===== config.mk =====
export PLATFORM = asap7
export DESIGN_NAME = hazard_control_unit
export DESIGN_NICKNAME = d
export VERILOG_FILES = /design/src/rtl/hazard_control_unit.sv
export SDC_FILE = /design/constraint.sdc
export NUM_CORES = 1
export LEC_CHECK = 0
export BUFFER_PORTS_ARGS = -buffer_cell BUFx4_ASAP7_75t_R
export CORE_MARGIN = 2.5
export CORE_UTILIZATION = 49
export CORNER = BC
export DETAILED_ROUTE_END_ITERATION = 12
export GPL_TIMING_DRIVEN = 0
export PLACE_DENSITY = 0.9
export SETUP_SLACK_MARGIN = 15.0
export SYNTH_ARGS = -nofsm -noshare
export SYNTH_HDL_FRONTEND = slang
export SYNTH_SLANG_ARGS = --single-unit

===== constraint.sdc =====
# times in ps, capacitances in fF
create_clock -name clock -period 470 [get_ports clock]
set_input_delay 141 -clock clock [delete_from_list [all_inputs] [get_ports clock]]
set_output_delay 141 -clock clock [all_outputs]
set_load 5 [all_outputs]

===== src/rtl/hazard_control_unit.sv =====
// Pipeline sequencing controller: load-use stalls, branch flushes, memory-wait freezes,
// EX-stage operand forwarding and a saturating stall-cycle counter.
module hazard_control_unit #(
  parameter int STALL_CNT_W = 16
) (
  input  logic                   clock,
  input  logic                   async_reset,
  input  logic [5:0]             r1_D,
  input  logic [5:0]             r2_D,
  input  logic [5:0]             r1_E,
  input  logic [5:0]             r2_E,
  input  logic [5:0]             rd_E,
  input  logic [5:0]             rd_M,
  input  logic [5:0]             rd_W,
  input  logic                   write_scalar_reg_E,
  input  logic                   write_scalar_reg_M,
  input  logic                   write_scalar_reg_W,
  input  logic                   write_vector_reg_E,
  input  logic                   write_vector_reg_M,
  input  logic                   write_vector_reg_W,
  input  logic [1:0]             result_source_E,
  input  logic                   pc_source_E,
  input  logic                   memory_transaction_M,
  input  logic                   mem_ready,
  output logic                   enabler_F,
  output logic                   enabler_D,
  output logic                   enabler_E,
  output logic                   enabler_M,
  output logic                   enabler_W,
  output logic                   sync_reset_D,
  output logic                   sync_reset_E,
  output logic                   sync_reset_W,
  output logic [1:0]             forward_0_E,
  output logic [1:0]             forward_1_E,
  output logic                   mem_request,
  output logic                   mem_busy,
  output logic [STALL_CNT_W-1:0] stall_count
);

  typedef enum logic {RUN, MEM_WAIT} state_t;

  state_t                 state_q, state_d;
  logic [STALL_CNT_W-1:0] stall_cnt_q, stall_cnt_d;
  logic                   load_use, flush;

  // Bit 5 of the register id picks which write enable qualifies the match; scalar x0 never matches.
  function automatic logic reg_match(input logic [5:0] rs, input logic [5:0] rd,
                                     input logic ws, input logic wv);
    return (rs == rd) && (rd[5] ? wv : ws) && (rd != 6'b000000);
  endfunction

  assign load_use = (result_source_E == 2'b01) &&
                    (reg_match(r1_D, rd_E, write_scalar_reg_E, write_vector_reg_E) ||
                     reg_match(r2_D, rd_E, write_scalar_reg_E, write_vector_reg_E));
  assign flush    = pc_source_E;

  always_comb begin
    state_d      = state_q;
    enabler_F    = 1'b0;
    enabler_D    = 1'b0;
    enabler_E    = 1'b0;
    enabler_M    = 1'b0;
    enabler_W    = 1'b0;
    sync_reset_D = 1'b0;
    sync_reset_E = 1'b0;
    sync_reset_W = 1'b0;
    forward_0_E  = 2'b00;
    forward_1_E  = 2'b00;
    mem_request  = 1'b0;
    mem_busy     = 1'b0;

    if (async_reset) begin
      if (reg_match(r1_E, rd_M, write_scalar_reg_M, write_vector_reg_M))
        forward_0_E = 2'b10;
      else if (reg_match(r1_E, rd_W, write_scalar_reg_W, write_vector_reg_W))
        forward_0_E = 2'b01;
      if (reg_match(r2_E, rd_M, write_scalar_reg_M, write_vector_reg_M))
        forward_1_E = 2'b10;
      else if (reg_match(r2_E, rd_W, write_scalar_reg_W, write_vector_reg_W))
        forward_1_E = 2'b01;

      if ((state_q == RUN) && memory_transaction_M) begin
        mem_request  = 1'b1;
        sync_reset_W = 1'b1;
        state_d      = MEM_WAIT;
      end else if ((state_q == MEM_WAIT) && !mem_ready) begin
        sync_reset_W = 1'b1;
        mem_busy     = 1'b1;
      end else begin
        // Normal RUN cycle or the MEM_WAIT release cycle: deferred hazards resolve here.
        mem_busy  = (state_q == MEM_WAIT);
        state_d   = RUN;
        enabler_F = 1'b1;
        enabler_D = 1'b1;
        enabler_E = 1'b1;
        enabler_M = 1'b1;
        enabler_W = 1'b1;
        if (flush) begin
          sync_reset_D = 1'b1;
          sync_reset_E = 1'b1;
        end else if (load_use) begin
          enabler_F    = 1'b0;
          enabler_D    = 1'b0;
          sync_reset_E = 1'b1;
        end
      end
    end
  end

  always_comb begin
    stall_cnt_d = stall_cnt_q;
    if (!enabler_F && (stall_cnt_q != {STALL_CNT_W{1'b1}}))
      stall_cnt_d = stall_cnt_q + {{(STALL_CNT_W-1){1'b0}}, 1'b1};
  end

  always_ff @(posedge clock or negedge async_reset) begin
    if (!async_reset) begin
      state_q     <= RUN;
      stall_cnt_q <= '0;
    end else begin
      state_q     <= state_d;
      stall_cnt_q <= stall_cnt_d;
    end
  end

  assign stall_count = stall_cnt_q;

endmodule

===== asap7_excerpts/config.mk =====
# Some lines of asap7/config.mk
# The design's config.mk overrides what is set with ?=.
export DONT_USE_CELLS          = *x1p*_ASAP7* *xp*_ASAP7*
export DONT_USE_CELLS          += SDF* ICG*
export PLACE_DENSITY ?= 0.60
export MIN_ROUTING_LAYER       ?= M2
export MIN_CLK_ROUTING_LAYER   ?= M4
export MAX_ROUTING_LAYER       ?= M7

===== asap7_excerpts/tech.lef =====
# Some lines of asap7/lef/asap7_tech_1x_201209.lef
LAYER M1
  TYPE ROUTING ;
  DIRECTION VERTICAL ;
  PITCH 0.036 ;
  WIDTH 0.018 ;
END M1
LAYER M2
  TYPE ROUTING ;
  DIRECTION HORIZONTAL ;
  WIDTH 0.018 ;
  PITCH 0.045 0.036 ;
END M2
LAYER M3
  TYPE ROUTING ;
  DIRECTION VERTICAL ;
  PITCH 0.036 ;
  WIDTH 0.018 ;
END M3
LAYER M4
  TYPE ROUTING ;
  DIRECTION HORIZONTAL ;
  PITCH 0.048 ;
  WIDTH 0.024 ;
END M4
LAYER M5
  TYPE ROUTING ;
  DIRECTION VERTICAL ;
  PITCH 0.048 ;
  WIDTH 0.024 ;
END M5
LAYER M6
  TYPE ROUTING ;
  DIRECTION HORIZONTAL ;
  PITCH 0.064 ;
  WIDTH 0.032 ;
END M6
LAYER M7
  TYPE ROUTING ;
  DIRECTION VERTICAL ;
  PITCH 0.064 ;
  WIDTH 0.032 ;
  TYPE ROUTING ;
  DIRECTION VERTICAL ;
END M7
# Some lines of asap7/lef/asap7sc7p5t_28_R_1x_220121a.lef
SITE asap7sc7p5t
  CLASS CORE ;
  SIZE 0.054 BY 0.270 ;
END asap7sc7p5t

===== asap7_excerpts/setRC.tcl =====
# Some lines of asap7/setRC.tcl
# Resistance in kohm and capacitance in fF, per um of wire. Final timing uses extracted values instead.
set_layer_rc -layer M2 -resistance 4.62311E-02 -capacitance 1.84542E-01
set_layer_rc -layer M3 -resistance 3.63251E-02 -capacitance 1.53955E-01
set_layer_rc -layer M4 -resistance 2.03083E-02 -capacitance 1.89434E-01
set_layer_rc -layer M5 -resistance 1.93005E-02 -capacitance 1.71593E-01
set_layer_rc -layer M6 -resistance 1.18619E-02 -capacitance 1.76146E-01
set_layer_rc -layer M7 -resistance 1.25311E-02 -capacitance 1.47030E-01
set_wire_rc -signal -resistance 3.23151E-02 -capacitance 1.73323E-01
set_wire_rc -clock -resistance 5.13971E-02 -capacitance 1.44549E-01

===== asap7_excerpts/cells.lib =====
/* Parts of the Liberty data used for synthesis and timing (excerpt, values as in the source).
   Cells: for some kinds of gate, the type with the most instances after synthesis (run 1). It also
   covers part of the worst setup path after layout (run 1). Delay tables are given for some arcs of
   that path, cut to the rows and columns near its slews and loads. Of an arc's conditions, only
   those that set its delay on the path are kept. Units and nominal conditions, the same in each
   file, are given once. Everything else is left out. */
/* asap7/lib/NLDM/asap7sc7p5t_AO_RVT_FF_nldm_211120.lib.gz */
library (asap7sc7p5t_AO_RVT_FF_nldm_211120) {
  delay_model : table_lookup;
  capacitive_load_unit (1,ff);
  leakage_power_unit : "1pW";
  time_unit : "1ps";
  voltage_unit : "1V";
  input_threshold_pct_fall : 50;
  input_threshold_pct_rise : 50;
  nom_temperature : 0;
  nom_voltage : 0.77;
  output_threshold_pct_fall : 50;
  output_threshold_pct_rise : 50;
  slew_lower_threshold_pct_fall : 10;
  slew_lower_threshold_pct_rise : 10;
  slew_upper_threshold_pct_fall : 90;
  slew_upper_threshold_pct_rise : 90;
  operating_conditions (PVT_0P77V_0C) {
    process : 1;
    temperature : 0;
    voltage : 0.77;
  }
  lu_table_template (delay_template_7x7_x1) {
    variable_1 : input_net_transition;
    variable_2 : total_output_net_capacitance;
  }
  cell (AO22x1_ASAP7_75t_R) {
    area : 0.13122;
    pin (Y) {
      direction : output;
      function : "(A1 * A2) + (B1 * B2)";
      timing () {
        related_pin : "A2";
        timing_sense : positive_unate;
        timing_type : combinational;
        when : "(A1 * !B1 * B2)";
        cell_rise (delay_template_7x7_x1) {
          index_1 ("10, 20");
          index_2 ("1.44, 2.88");
          values ( \
            "19.9347, 24.2837", \
            "22.7643, 27.1161" \
          );
        }
      }
    }
    pin (A1) {
      direction : input;
      capacitance : 0.415121;
      rise_capacitance : 0.415121;
      fall_capacitance : 0.414887;
    }
    pin (A2) {
      direction : input;
      capacitance : 0.451093;
      rise_capacitance : 0.445555;
      fall_capacitance : 0.451093;
    }
    pin (B1) {
      direction : input;
      capacitance : 0.439486;
      rise_capacitance : 0.439486;
      fall_capacitance : 0.434294;
    }
    pin (B2) {
      direction : input;
      capacitance : 0.466129;
      rise_capacitance : 0.466129;
      fall_capacitance : 0.465552;
    }
  }
}
/* asap7/lib/NLDM/asap7sc7p5t_INVBUF_RVT_FF_nldm_220122.lib.gz */
library (asap7sc7p5t_INVBUF_RVT_FF_nldm_211120) {
  lu_table_template (delay_template_7x7_x1) {
    variable_1 : input_net_transition;
    variable_2 : total_output_net_capacitance;
  }
  cell (BUFx2_ASAP7_75t_R) {
    area : 0.0729;
    pin (Y) {
      direction : output;
      function : "A";
      timing () {
        related_pin : "A";
        timing_sense : positive_unate;
        timing_type : combinational;
        cell_fall (delay_template_7x7_x1) {
          index_1 ("10, 20, 40");
          index_2 ("1.44, 2.88");
          values ( \
            "15.033, 17.2451", \
            "18.1586, 20.3794", \
            "22.9131, 25.2633" \
          );
        }
      }
    }
    pin (A) {
      direction : input;
      capacitance : 0.577042;
      rise_capacitance : 0.577042;
      fall_capacitance : 0.576706;
    }
  }
  cell (INVx1_ASAP7_75t_R) {
    area : 0.04374;
    leakage_power () {
      value : 32.6162;
    }
    pin (Y) {
      direction : output;
      function : "!A";
    }
    pin (A) {
      direction : input;
      capacitance : 0.683716;
      rise_capacitance : 0.683678;
      fall_capacitance : 0.683716;
    }
  }
}
/* asap7/lib/NLDM/asap7sc7p5t_SIMPLE_RVT_FF_nldm_211120.lib.gz */
library (asap7sc7p5t_SIMPLE_RVT_FF_nldm_250407) {
  lu_table_template (delay_template_7x7) {
    variable_1 : input_net_transition;
    variable_2 : total_output_net_capacitance;
  }
  cell (AND4x1_ASAP7_75t_R) {
    area : 0.10206;
    pin (Y) {
      direction : output;
      function : "(A * B * C * D)";
      timing () {
        related_pin : "C";
        timing_sense : positive_unate;
        timing_type : combinational;
        cell_rise (delay_template_7x7) {
          index_1 ("5, 10");
          index_2 ("0.72, 1.44, 2.88");
          values ( \
            "21.228, 24.1138, 28.9572", \
            "21.9798, 24.868, 29.7015" \
          );
        }
      }
    }
    pin (A) {
      direction : input;
      capacitance : 0.65759;
      rise_capacitance : 0.656388;
      fall_capacitance : 0.65759;
    }
    pin (B) {
      direction : input;
      capacitance : 0.613859;
      rise_capacitance : 0.613859;
      fall_capacitance : 0.603316;
    }
    pin (C) {
      direction : input;
      capacitance : 0.612111;
      rise_capacitance : 0.612111;
      fall_capacitance : 0.600632;
    }
    pin (D) {
      direction : input;
      capacitance : 0.630056;
      rise_capacitance : 0.630056;
      fall_capacitance : 0.617848;
    }
  }
  cell (XNOR2x2_ASAP7_75t_R) {
    area : 0.16038;
    cell_leakage_power : 154.365;
    leakage_power () {
      value : 154.365;
    }
    pin (Y) {
      direction : output;
      function : "(A * B) + (!A * !B)";
      timing () {
        related_pin : "A";
        timing_sense : non_unate;
        timing_type : combinational;
        cell_rise (delay_template_7x7) {
          index_1 ("5, 10, 20, 40");
          index_2 ("1.44, 2.88, 5.76");
          values ( \
            "20.7353, 23.0027, 27.0735", \
            "21.8907, 24.1635, 28.2302", \
            "23.9129, 26.1828, 30.26", \
            "26.8231, 29.0927, 33.1683" \
          );
        }
      }
    }
    pin (A) {
      direction : input;
      capacitance : 1.08224;
      rise_capacitance : 1.07583;
      fall_capacitance : 1.08224;
    }
    pin (B) {
      direction : input;
      capacitance : 1.01434;
      rise_capacitance : 1.01434;
      fall_capacitance : 0.918217;
    }
  }
}
/* asap7/lib/NLDM/asap7sc7p5t_SEQ_RVT_FF_nldm_220123.lib */
library (asap7sc7p5t_SEQ_RVT_FF_nldm_220123) {
  cell (DFFASRHQNx1_ASAP7_75t_R) {
    area : 0.37908;
    leakage_power () {
      value : 190.671;
    }
    pin (QN) {
      direction : output;
      function : "IQN";
    }
    pin (CLK) {
      direction : input;
      capacitance : 0.503152;
      rise_capacitance : 0.503152;
      fall_capacitance : 0.502958;
    }
    pin (D) {
      direction : input;
      capacitance : 0.623429;
      rise_capacitance : 0.623429;
      fall_capacitance : 0.620511;
    }
    pin (RESETN) {
      direction : input;
      capacitance : 0.802909;
      rise_capacitance : 0.802909;
      fall_capacitance : 0.800303;
    }
    pin (SETN) {
      direction : input;
      capacitance : 1.16446;
      rise_capacitance : 1.16211;
      fall_capacitance : 1.16446;
    }
    ff (IQN,IQNN) {
      clear : "!SETN";
      clocked_on : "CLK";
      next_state : "!D";
      preset : "!RESETN";
    }
  }
}

---- Use of the excerpt's cells after synthesis (run 1) ----
instances and area
  cell              number  area (um2)
  XNOR2x2           34      5.453
  INVx1             26      1.137
  DFFASRHQNx1       17      6.444
  AND4x1            8       0.816
  BUFx2             3       0.219
  AO22x1            1       0.131
  other types (23)  78      9.098
  total             167     23.299

---- Slew, load and delay along the final worst setup path (run 1) ----
With extracted wires. A load is pins plus wire; the timer also models wire resistance, so a delay can differ from the table's value at that load.
launch
  kind .................................... input to output
  arrival at the input port ............... 141.0 ps
arcs
  cell      pins   edges       wire delay to the input (ps)  input transition (ps)  load capacitance (fF)  arc delay (ps)  output arrival (ps)
  BUFx4     A->Y   fall->fall  0.1                           0.2                    4.53                   18.9            159.9
  XNOR2x2   A->Y   fall->rise  0.2                           11.6                   0.70                   21.0            181.2
  AND4x1    C->Y   rise->rise  0.1                           6.7                    0.71                   21.4            202.7
  AO22x1    A2->Y  rise->rise  0.1                           10.1                   1.73                   20.8            223.5
  AOI221x1  B2->Y  rise->fall  0.1                           14.8                   2.50                   19.2            242.8
  BUFx6f    A->Y   fall->fall  0.5                           34.9                   10.88                  23.2            266.5
  BUFx2     A->Y   fall->fall  1.8                           15.6                   0.69                   15.6            283.9
  BUFx4     A->Y   fall->fall  0.1                           5.3                    5.43                   20.8            304.8
end of the path
  arrival ................................. 305.8 ps
  data required time ...................... 329.0 ps
  path slack .............................. 23.2 ps

==> results of run 1 <==
-- final cells by class --
type                            instances  area (µm²)
Buffer                                  5       0.510
Clock buffer                            4       0.292
Fill cell                             239        9.74
Inverter                               26        1.14
Multi-Input combinational cell        118        15.2
Sequential cell                        17        6.44
Tap cell                               48        1.40
Tie cell                               17       0.744
Timing Repair Buffer                   85        8.66
-- power groups by stage --
stage / logic [µW] / registers, µW / clock network (µW)
CTS: 261 / 120 / 28.8
global route: 269 / 122 / 30.2
global placement: 257 / 121 / 0
finish: 258 / 120 / 28.2
floorplan: 172 / 118 / 0
detailed placement: 260 / 122 / 0
-- sequential cells by signal (all words and copies together), names as in the netlist --
signal	count
stall_count	16
state_q	1
-- logic make-up (layout without fill, tap and decap cells) --
kind of cell | count (synthesis) | count (layout) | synth area share
other | 1 | 17 | 0.00188
buffers and inverters | 31 | 120 | 0.0707
xor gates and xnor gates | 49 | 49 | 0.343
and+or+nand+nor | 58 | 58 | 0.252
DFF | 17 | 17 | 0.277
AOI/OAI and AO/OA | 11 | 11 | 0.0557
-- worst max-delay path, cell delays in order --
cell and delay, ps:
BUFx4 19, XNOR2x2 21, AND4x1 21, AO22x1 21, AOI221x1 19, BUFx6f 23
BUFx2 16, BUFx4 21
-- Yosys cell counts, types with 3 or more instances --
cell type / number
XNOR2x1: 9
AND2x2: 8
NOR2x1: 3
XNOR2x2: 34
INVx1: 26
AO21x1: 3
DFFASRHQNx1: 17
OR4x1: 6
OR4x2: 6
AND4x1: 8
AND3x1: 4
XOR2x2: 6
OR5x1: 6
OR3x1: 8
BUFx2: 3
-- metal layers --
| metal | vias to the layer above | part of all wire | global-route usage |
|---|---|---|---|
| M2 | 970 | 0.28 | 0.0838 |
| M5 | 0 | 0.14 | 0.0461 |
| M6 | 0 | 0 | 0 |
| M7 | - | 0 | 0 |
| M1 | 742 | - | - |
| M4 | 56 | 0.14 | 0.0406 |
| M3 | 133 | 0.44 | 0.105 |
-- what timing repair did --
item | 4_1_cts | 5_1_grt
setup buffers | 1 | 0
setup endpoints to repair | 2 | 0
resized for setup | 0 | 0
hold buffers | 0 | 0
-- worst min path at each step --
stage | slack, ps | to | from
finish | 42 | state_q$_DFFE_PN0P_ | state_q$_DFFE_PN0P_
global route | 43 | state_q$_DFFE_PN0P_ | state_q$_DFFE_PN0P_
CTS | 42 | state_q$_DFFE_PN0P_ | state_q$_DFFE_PN0P_
detailed placement | 42 | state_q$_DFFE_PN0P_ | state_q$_DFFE_PN0P_
global placement | 42 | state_q$_DFFE_PN0P_ | state_q$_DFFE_PN0P_
floorplan | 40 | state_q$_DFFE_PN0P_ | state_q$_DFFE_PN0P_
-- through the flow --
stage / hold slack (ps) / area (µm²) / instances / TNS [ps] / utilization
detailed placement: 42.0 / 34.0 / 315 / -5.55 / 0.771
global route: 43.3 / 34.4 / 320 / 0 / 0.779
finish: 42.3 / 34.4 / 320 / 0 / 0.779
global placement: 41.8 / 34.0 / 315 / -5.32 / 0.771
CTS: 42.2 / 34.4 / 320 / 0 / 0.779
floorplan: 40.4 / 24.0 / 183 / 0 / -
==> results.tsv, run 1 <==
metric	value	unit
r2r_slack	201	ps
pre_cts_ws	-5.55	ps
die_h	11.9	µm
routed_wl	647	µm
ant_nets	0	
layout_min_cycle_time	447	ps
synth_area_per_cell	0.140	µm²
synth_area_leaders	DFFASRHQNx1, XNOR2x2, XNOR2x1, INVx1, XOR2x2	
dr.first_iter.drc_count	22	
grt_setup_unrepaired	false	
diodes	0	
die_w	11.9	µm
crit_end	enabler_F	
drtPass1Iterations	4	
path_class	in -> out	
routedWlPerCell	2.02	µm
switching_share	0.411	
worstMarginPinSlew	47.3	ps
first_global_vias	1921	
synth_async_sr_flop_share	1.00	
cts.path.max_buffers	2	
path_clk_slew	21	ps
worstPathArrival	306	ps
final_common_cell	BUFx4	
internal-power	239	µW
wl_m2	181	µm
io_buffers	84	
ioPinCount	85	
p_leak	0.0231	µW
cp-end-kind	output port	
wl_m3	282	µm
routabilityCongestion	0.554	
synth.distinct_cells	29	
drive_above_1_share	0.574	
ys_seq_elements	17	
grt_pass1_wl	967	µm
rows	24	
start_util	0.528	
fin_nets	328	
skew	2.07	ps
max_freq	2.24	GHz
vdd_ir_drop_max	0.00294	V
pwr-share-clk	0.069	
power_frac_comb	0.635	
gr-total-overflow	0	
via_per_inst	5.94	
setup_slack	23.2	ps
slew_headroom	0.852	
reg2regPathDepth	7	
ys_seq_area_frac	0.277	
coreArea	44.1	µm²
worstReg2RegStart	stall_count[0]$_DFFE_PN0P_	
hold_violations	0	
finalSetupViolCount	0	
dp_hpwl	590	µm
outcome	completed	
synth_warnings	1	
hold_class	reg -> reg	
critPathLaunch	rd_E[5]	
critical_path_required	329	ps
vias	1901	
dieArea	141	µm²
synth_ff_type	DFFASRHQNx1	
start_kind	input port	
numCtsBuffers	3	
cts_tree	done	
report.final.slew_viol_count	0	
areaGrowthSynthToFinish	47.4	%
synth_area	23.3	µm²
grt_use_total	0.0553	
root_buffer	BUFx2	
clock_sink_count	17	
p_per_area	11800	nW/µm²
grt_max_degree	24	
rr_endpoint	stall_count[1]$_DFFE_PN0P_	
p_seq_frac	0.295	
post-route-drc-count	0	
synth_top_area_share	0.277	
syn_inst	167	
period_share	0.951	
clk_latency	32	ps
min_path_cells	1	
p_sw	167	µW
maxCapViolations	0	
yosysTopAreaCell	DFFASRHQNx1	
p_total	406	µW
dr_wl_m4	93	µm
path_max_fanout	11	
htree_levels	1	
final_cell_mix	BUFx4, XNOR2x2, INVx1, DFFASRHQNx1, TIEHIx1	
Power figures use the tool's default switching activity.
==> run 2: changes to the inputs <==
- CORE_UTILIZATION: 49 -> 52
- PLACE_DENSITY: 0.9 -> 0.94
- clock period: 470 -> 540 ps (I/O delays scaled with it)
==> results.tsv, run 2 (synthesis results as in run 1) <==
metric	value	unit
outcome	completed	
hold_violations	0	
via_per_inst	6.02	
dieArea	137	µm²
numCtsBuffers	3	
first_global_vias	1968	
gr-total-overflow	0	
final_cell_mix	BUFx4, XNOR2x2, INVx1, DFFASRHQNx1, TIEHIx1	
io_buffers	84	
max_freq	1.98	GHz
fin_cells	322	
worstPathArrival	344	ps
path_class	in -> out	
stdcell_area	34.5	µm²
start_util	0.541	
dp.cells	315	
r2r_slack	268	ps
critical_path_required	378	ps
setup_tns	0	ps
wl_m2	181	µm
switching_share	0.411	
path_clk_slew	21	ps
fillers	207	
p_leak	0.0232	µW
vdd_ir_drop_max	0.00233	V
power_frac_comb	0.636	
period_share	0.936	
p_seq_frac	0.295	
largest_reg_flops	16	
path_max_fanout	11	
die_h	11.7	µm
grt_pass1_wl	1020	µm
root_buffer	BUFx2	
drtPass1Iterations	3	
p_sw	146	µW
critPathLaunch	rd_E[5]	
diodes	0	
hold_class	reg -> reg	
ant_nets	0	
rows	24	
coreArea	43.0	µm²
p_per_area	10300	nW/µm²
finalSetupViolCount	0	
drive_above_1_share	0.577	
die_w	11.7	µm
reg2regPathDepth	7	
grt_setup_unrepaired	false	
routedWlPerCell	2.05	µm
ctsHoldBuffers	0	
layout_min_cycle_time	506	ps
skew	2.40	ps
start_kind	input port	
cts.path.max_buffers	2	
rr_endpoint	stall_count[4]$_DFFE_PN0P_	
slew_headroom	0.816	
report.final.slew_viol_count	0	
routed_wl	661	µm
routabilityCongestion	0.561	
vias	1939	
ioPinCount	85	
wl_m3	298	µm
post_cts.repair.setup_buffers	0	
top_layer	M5	
htree_levels	1	
post-route-drc-count	0	
clk_latency	33	ps
pwr-share-clk	0.069	
setup_slack	34.5	ps
dpl_cell_area	34.0	µm²
worstReg2RegStart	stall_count[0]$_DFFE_PN0P_	
crit_end	enabler_F	
internal-power	210	µW
clock_sink_count	17	
cp-end-kind	output port	
dr.first_iter.drc_count	63	
fin_nets	330	
dr_wl_m4	96	µm
grt_max_degree	24	
worstMarginPinSlew	59.0	ps
cts_tree	done	
areaGrowthSynthToFinish	48.2	%
final_common_cell	BUFx4	
dp_hpwl	599	µm
maxCapViolations	0	
post_cts_resized	0	
grt_use_total	0.0595	
pre_cts_ws	20.4	ps
-- run 2: changes by cell type in the layout (fill, tap and decap cells not counted), sizes merged --
cell,previous run,this run
BUF,94,96
-- run 2: layout make-up --
cell class,instances,area [µm²],share of cell area
clock buffers,4,0.292,0.00845
repair buffers,87,8.84,0.256
well taps,48,1.40,0.0405
flip-flops and latches,17,6.44,0.187
multi-input cells,118,15.2,0.439
tie cells,17,0.744,0.0215
plain buffers,5,0.510,0.0148
inverters,26,1.14,0.0329
-- run 2: power groups by stage --
stage               Clock (µW)  Combinational, µW  Sequential [µW]
global route              26.2                236              107
floorplan                    0                150              103
detailed placement           0                226              106
global placement             0                223              106
CTS                       24.7                226              105
finish                    24.6                227              105
-- run 2: worst max-delay path, cell delays in order --
cell and delay (ps):
BUFx4 19, XNOR2x2 21, AND4x1 21, AO22x1 21, AOI221x1 30, BUFx6f 28, BUFx2 16, BUFx4 21
-- run 2: per-stage QoR --
stage	hold slack, ps	power, µW	utilization
global route	43.8	369	0.802
floorplan	40.4	252	-
detailed placement	42.5	332	0.789
CTS	42.5	356	0.796
global placement	42.0	329	0.789
finish	42.6	356	0.802
-- run 2: worst min-delay path by stage --
| stage | from | slack, ps | depth (start not counted) | end |
|---|---|---|---|---|
| global route | state_q$_DFFE_PN0P_ | 44 | 1 | state_q$_DFFE_PN0P_ |
| global placement | state_q$_DFFE_PN0P_ | 42 | 1 | state_q$_DFFE_PN0P_ |
| floorplan | state_q$_DFFE_PN0P_ | 40 | 1 | state_q$_DFFE_PN0P_ |
| finish | state_q$_DFFE_PN0P_ | 43 | 1 | state_q$_DFFE_PN0P_ |
| CTS | state_q$_DFFE_PN0P_ | 43 | 1 | state_q$_DFFE_PN0P_ |
| detailed placement | state_q$_DFFE_PN0P_ | 43 | 1 | state_q$_DFFE_PN0P_ |
-- run 2: metal layers --
| layer | up-vias | global-route usage |
|---|---|---|
| M7 | - | 0 |
| M6 | 0 | 0 |
| M5 | 0 | 0.0469 |
| M4 | 56 | 0.0392 |
| M3 | 145 | 0.114 |
| M2 | 991 | 0.0947 |
| M1 | 747 | - |
==> run 3: changes to the inputs <==
- CORE_MARGIN: 2.5 -> unset
==> results.tsv, run 3 (synthesis results as in run 1) <==
metric	value	unit
fin_cells	319	
first_global_vias	1934	
setup_tns	0	ps
start_kind	input port	
whs_endpoint	state_q$_DFFE_PN0P_	
via_per_inst	5.94	
report.final.slew_viol_count	0	
rr_endpoint	stall_count[1]$_DFFE_PN0P_	
fin_nets	327	
dp_hpwl	459	µm
path_clk_slew	22	ps
grt_setup_unrepaired	false	
gr-total-overflow	0	
wl_m2	149	µm
slew_headroom	0.755	
critical_path_required	378	ps
post_cts_resized	0	
dp.cells	315	
power_frac_comb	0.614	
max_freq	1.93	GHz
timing.critical_path.mode_cell	BUFx4	
post-route-drc-count	0	
wl_m3	255	µm
hp-start	state_q$_DFFE_PN0P_	
worstMarginPinSlew	78.5	ps
coreArea	43.0	µm²
vias	1894	
dr_wl_m4	54	µm
post_cts.repair.setup_buffers	0	
p_sw	144	µW
layout_min_cycle_time	517	ps
finalSetupViolCount	0	
routedWlPerCell	1.58	µm
htree_levels	1	
skew	2.75	ps
cp-end-kind	output port	
min_path_cells	1	
crit_slowest_cell	AOI221x1	
areaGrowthSynthToFinish	47.7	%
routed_wl	503	µm
reg2regPathDepth	7	
dr.first_iter.drc_count	34	
final_common_cell	BUFx4	
hold_violations	0	
worstPathArrival	355	ps
die_h	8.69	µm
p_leak	0.0232	µW
grt_max_degree	24	
pwr-share-clk	0.097	
p_seq_frac	0.289	
hold_class	reg -> reg	
vdd_ir_drop_max	0.00252	V
die_w	8.69	µm
clk_latency	33	ps
clock_sink_count	17	
grt_use_total	0.0837	
numCtsBuffers	3	
final_cell_mix	BUFx4, XNOR2x2, INVx1, DFFASRHQNx1, TIEHIx1	
cts.path.max_buffers	2	
period_share	0.957	
internal-power	218	µW
ioPinCount	85	
maxCapViolations	0	
worstReg2RegStart	stall_count[0]$_DFFE_PN0P_	
root_buffer	BUFx2	
ant_nets	0	
p_per_area	10500	nW/µm²
cts_tree	done	
dieArea	75.6	µm²
largest_reg_flops	16	
outcome	completed	
diodes	0	
rows	24	
ctsHoldBuffers	0	
io_buffers	84	
r2r_slack	271	ps
start_util	0.541	
worstPathCellList	BUFx4 > XNOR2x2 > AND4x1 > AO22x1 > AOI221x1 > BUFx6f > BUFx2 > BUFx4	
drive_above_1_share	0.572	
slowest_delay	38	ps
path_class	in -> out	
final_util	0.800	
path_max_fanout	11	
drtPass1Iterations	2	
grt_pass1_wl	829	µm
routabilityCongestion	0.540	
switching_share	0.398	
-- run 3: changes by cell type in the layout (fill, tap and decap cells not counted) --
cell    change
BUFx12      +1
BUFx2       -1
BUFx3       -3
-- run 3: worst max-delay path by stage --
stage,from,to,cells past startpoint,slack [ps]
after floorplan,rd_E[0],enabler_F,6,70
after global placement,rd_E[5],enabler_F,8,22
after detailed placement,rd_E[5],enabler_F,8,23
after CTS,rd_E[5],enabler_F,8,22
after global routing,rd_E[5],enabler_F,8,16
final,rd_E[5],enabler_F,8,23
-- run 3: layer usage --
layer / share of wire / up-vias / track usage
M7: 0 / - / 0
M6: 0 / 0 / 0
M5: 0.085 / 0 / 0.0424
M4: 0.11 / 54 / 0.0313
M3: 0.51 / 161 / 0.181
M2: 0.30 / 944 / 0.153
M1: - / 735 / -
-- run 3: power by group through the flow --
stage	Clock (µW)	Combinational (µW)	Sequential, µW
after floorplan	0	150	103
after global placement	0	221	105
after detailed placement	0	223	106
after CTS	35.4	224	104
after global routing	36.8	229	106
final	35.2	222	104
-- run 3: metrics by stage --
step / worst slack (ps) / total power [µW] / instance area, µm² / hold slack [ps]
floorplan: 69.5 / 252 / 24.0 / 40.4
global route: 16.2 / 373 / 34.4 / 43.1
detailed placement: 22.5 / 330 / 34.0 / 41.9
finish: 23.1 / 362 / 34.4 / 41.5
CTS: 22.4 / 364 / 34.4 / 41.9
global placement: 22.3 / 326 / 34.0 / 42.0
-- run 3: worst max-delay path, delay by kind of cell --
kind / cells / cell delay (ps)
AOI/OAI and AO/OA: 2 / 60
xor gates and xnor gates: 1 / 21
buffers and inverters: 4 / 86
and+or+nand+nor: 1 / 22
-- run 3: final cells by class --
cell class	instances	area, µm²
clock buffers	4	0.452
flip-flops and latches	17	6.44
multi-input cells	118	15.2
repair buffers	84	8.57
tie cells	17	0.744
inverters	26	1.14
plain buffers	5	0.510
well taps	48	1.40
fillers	197	8.62
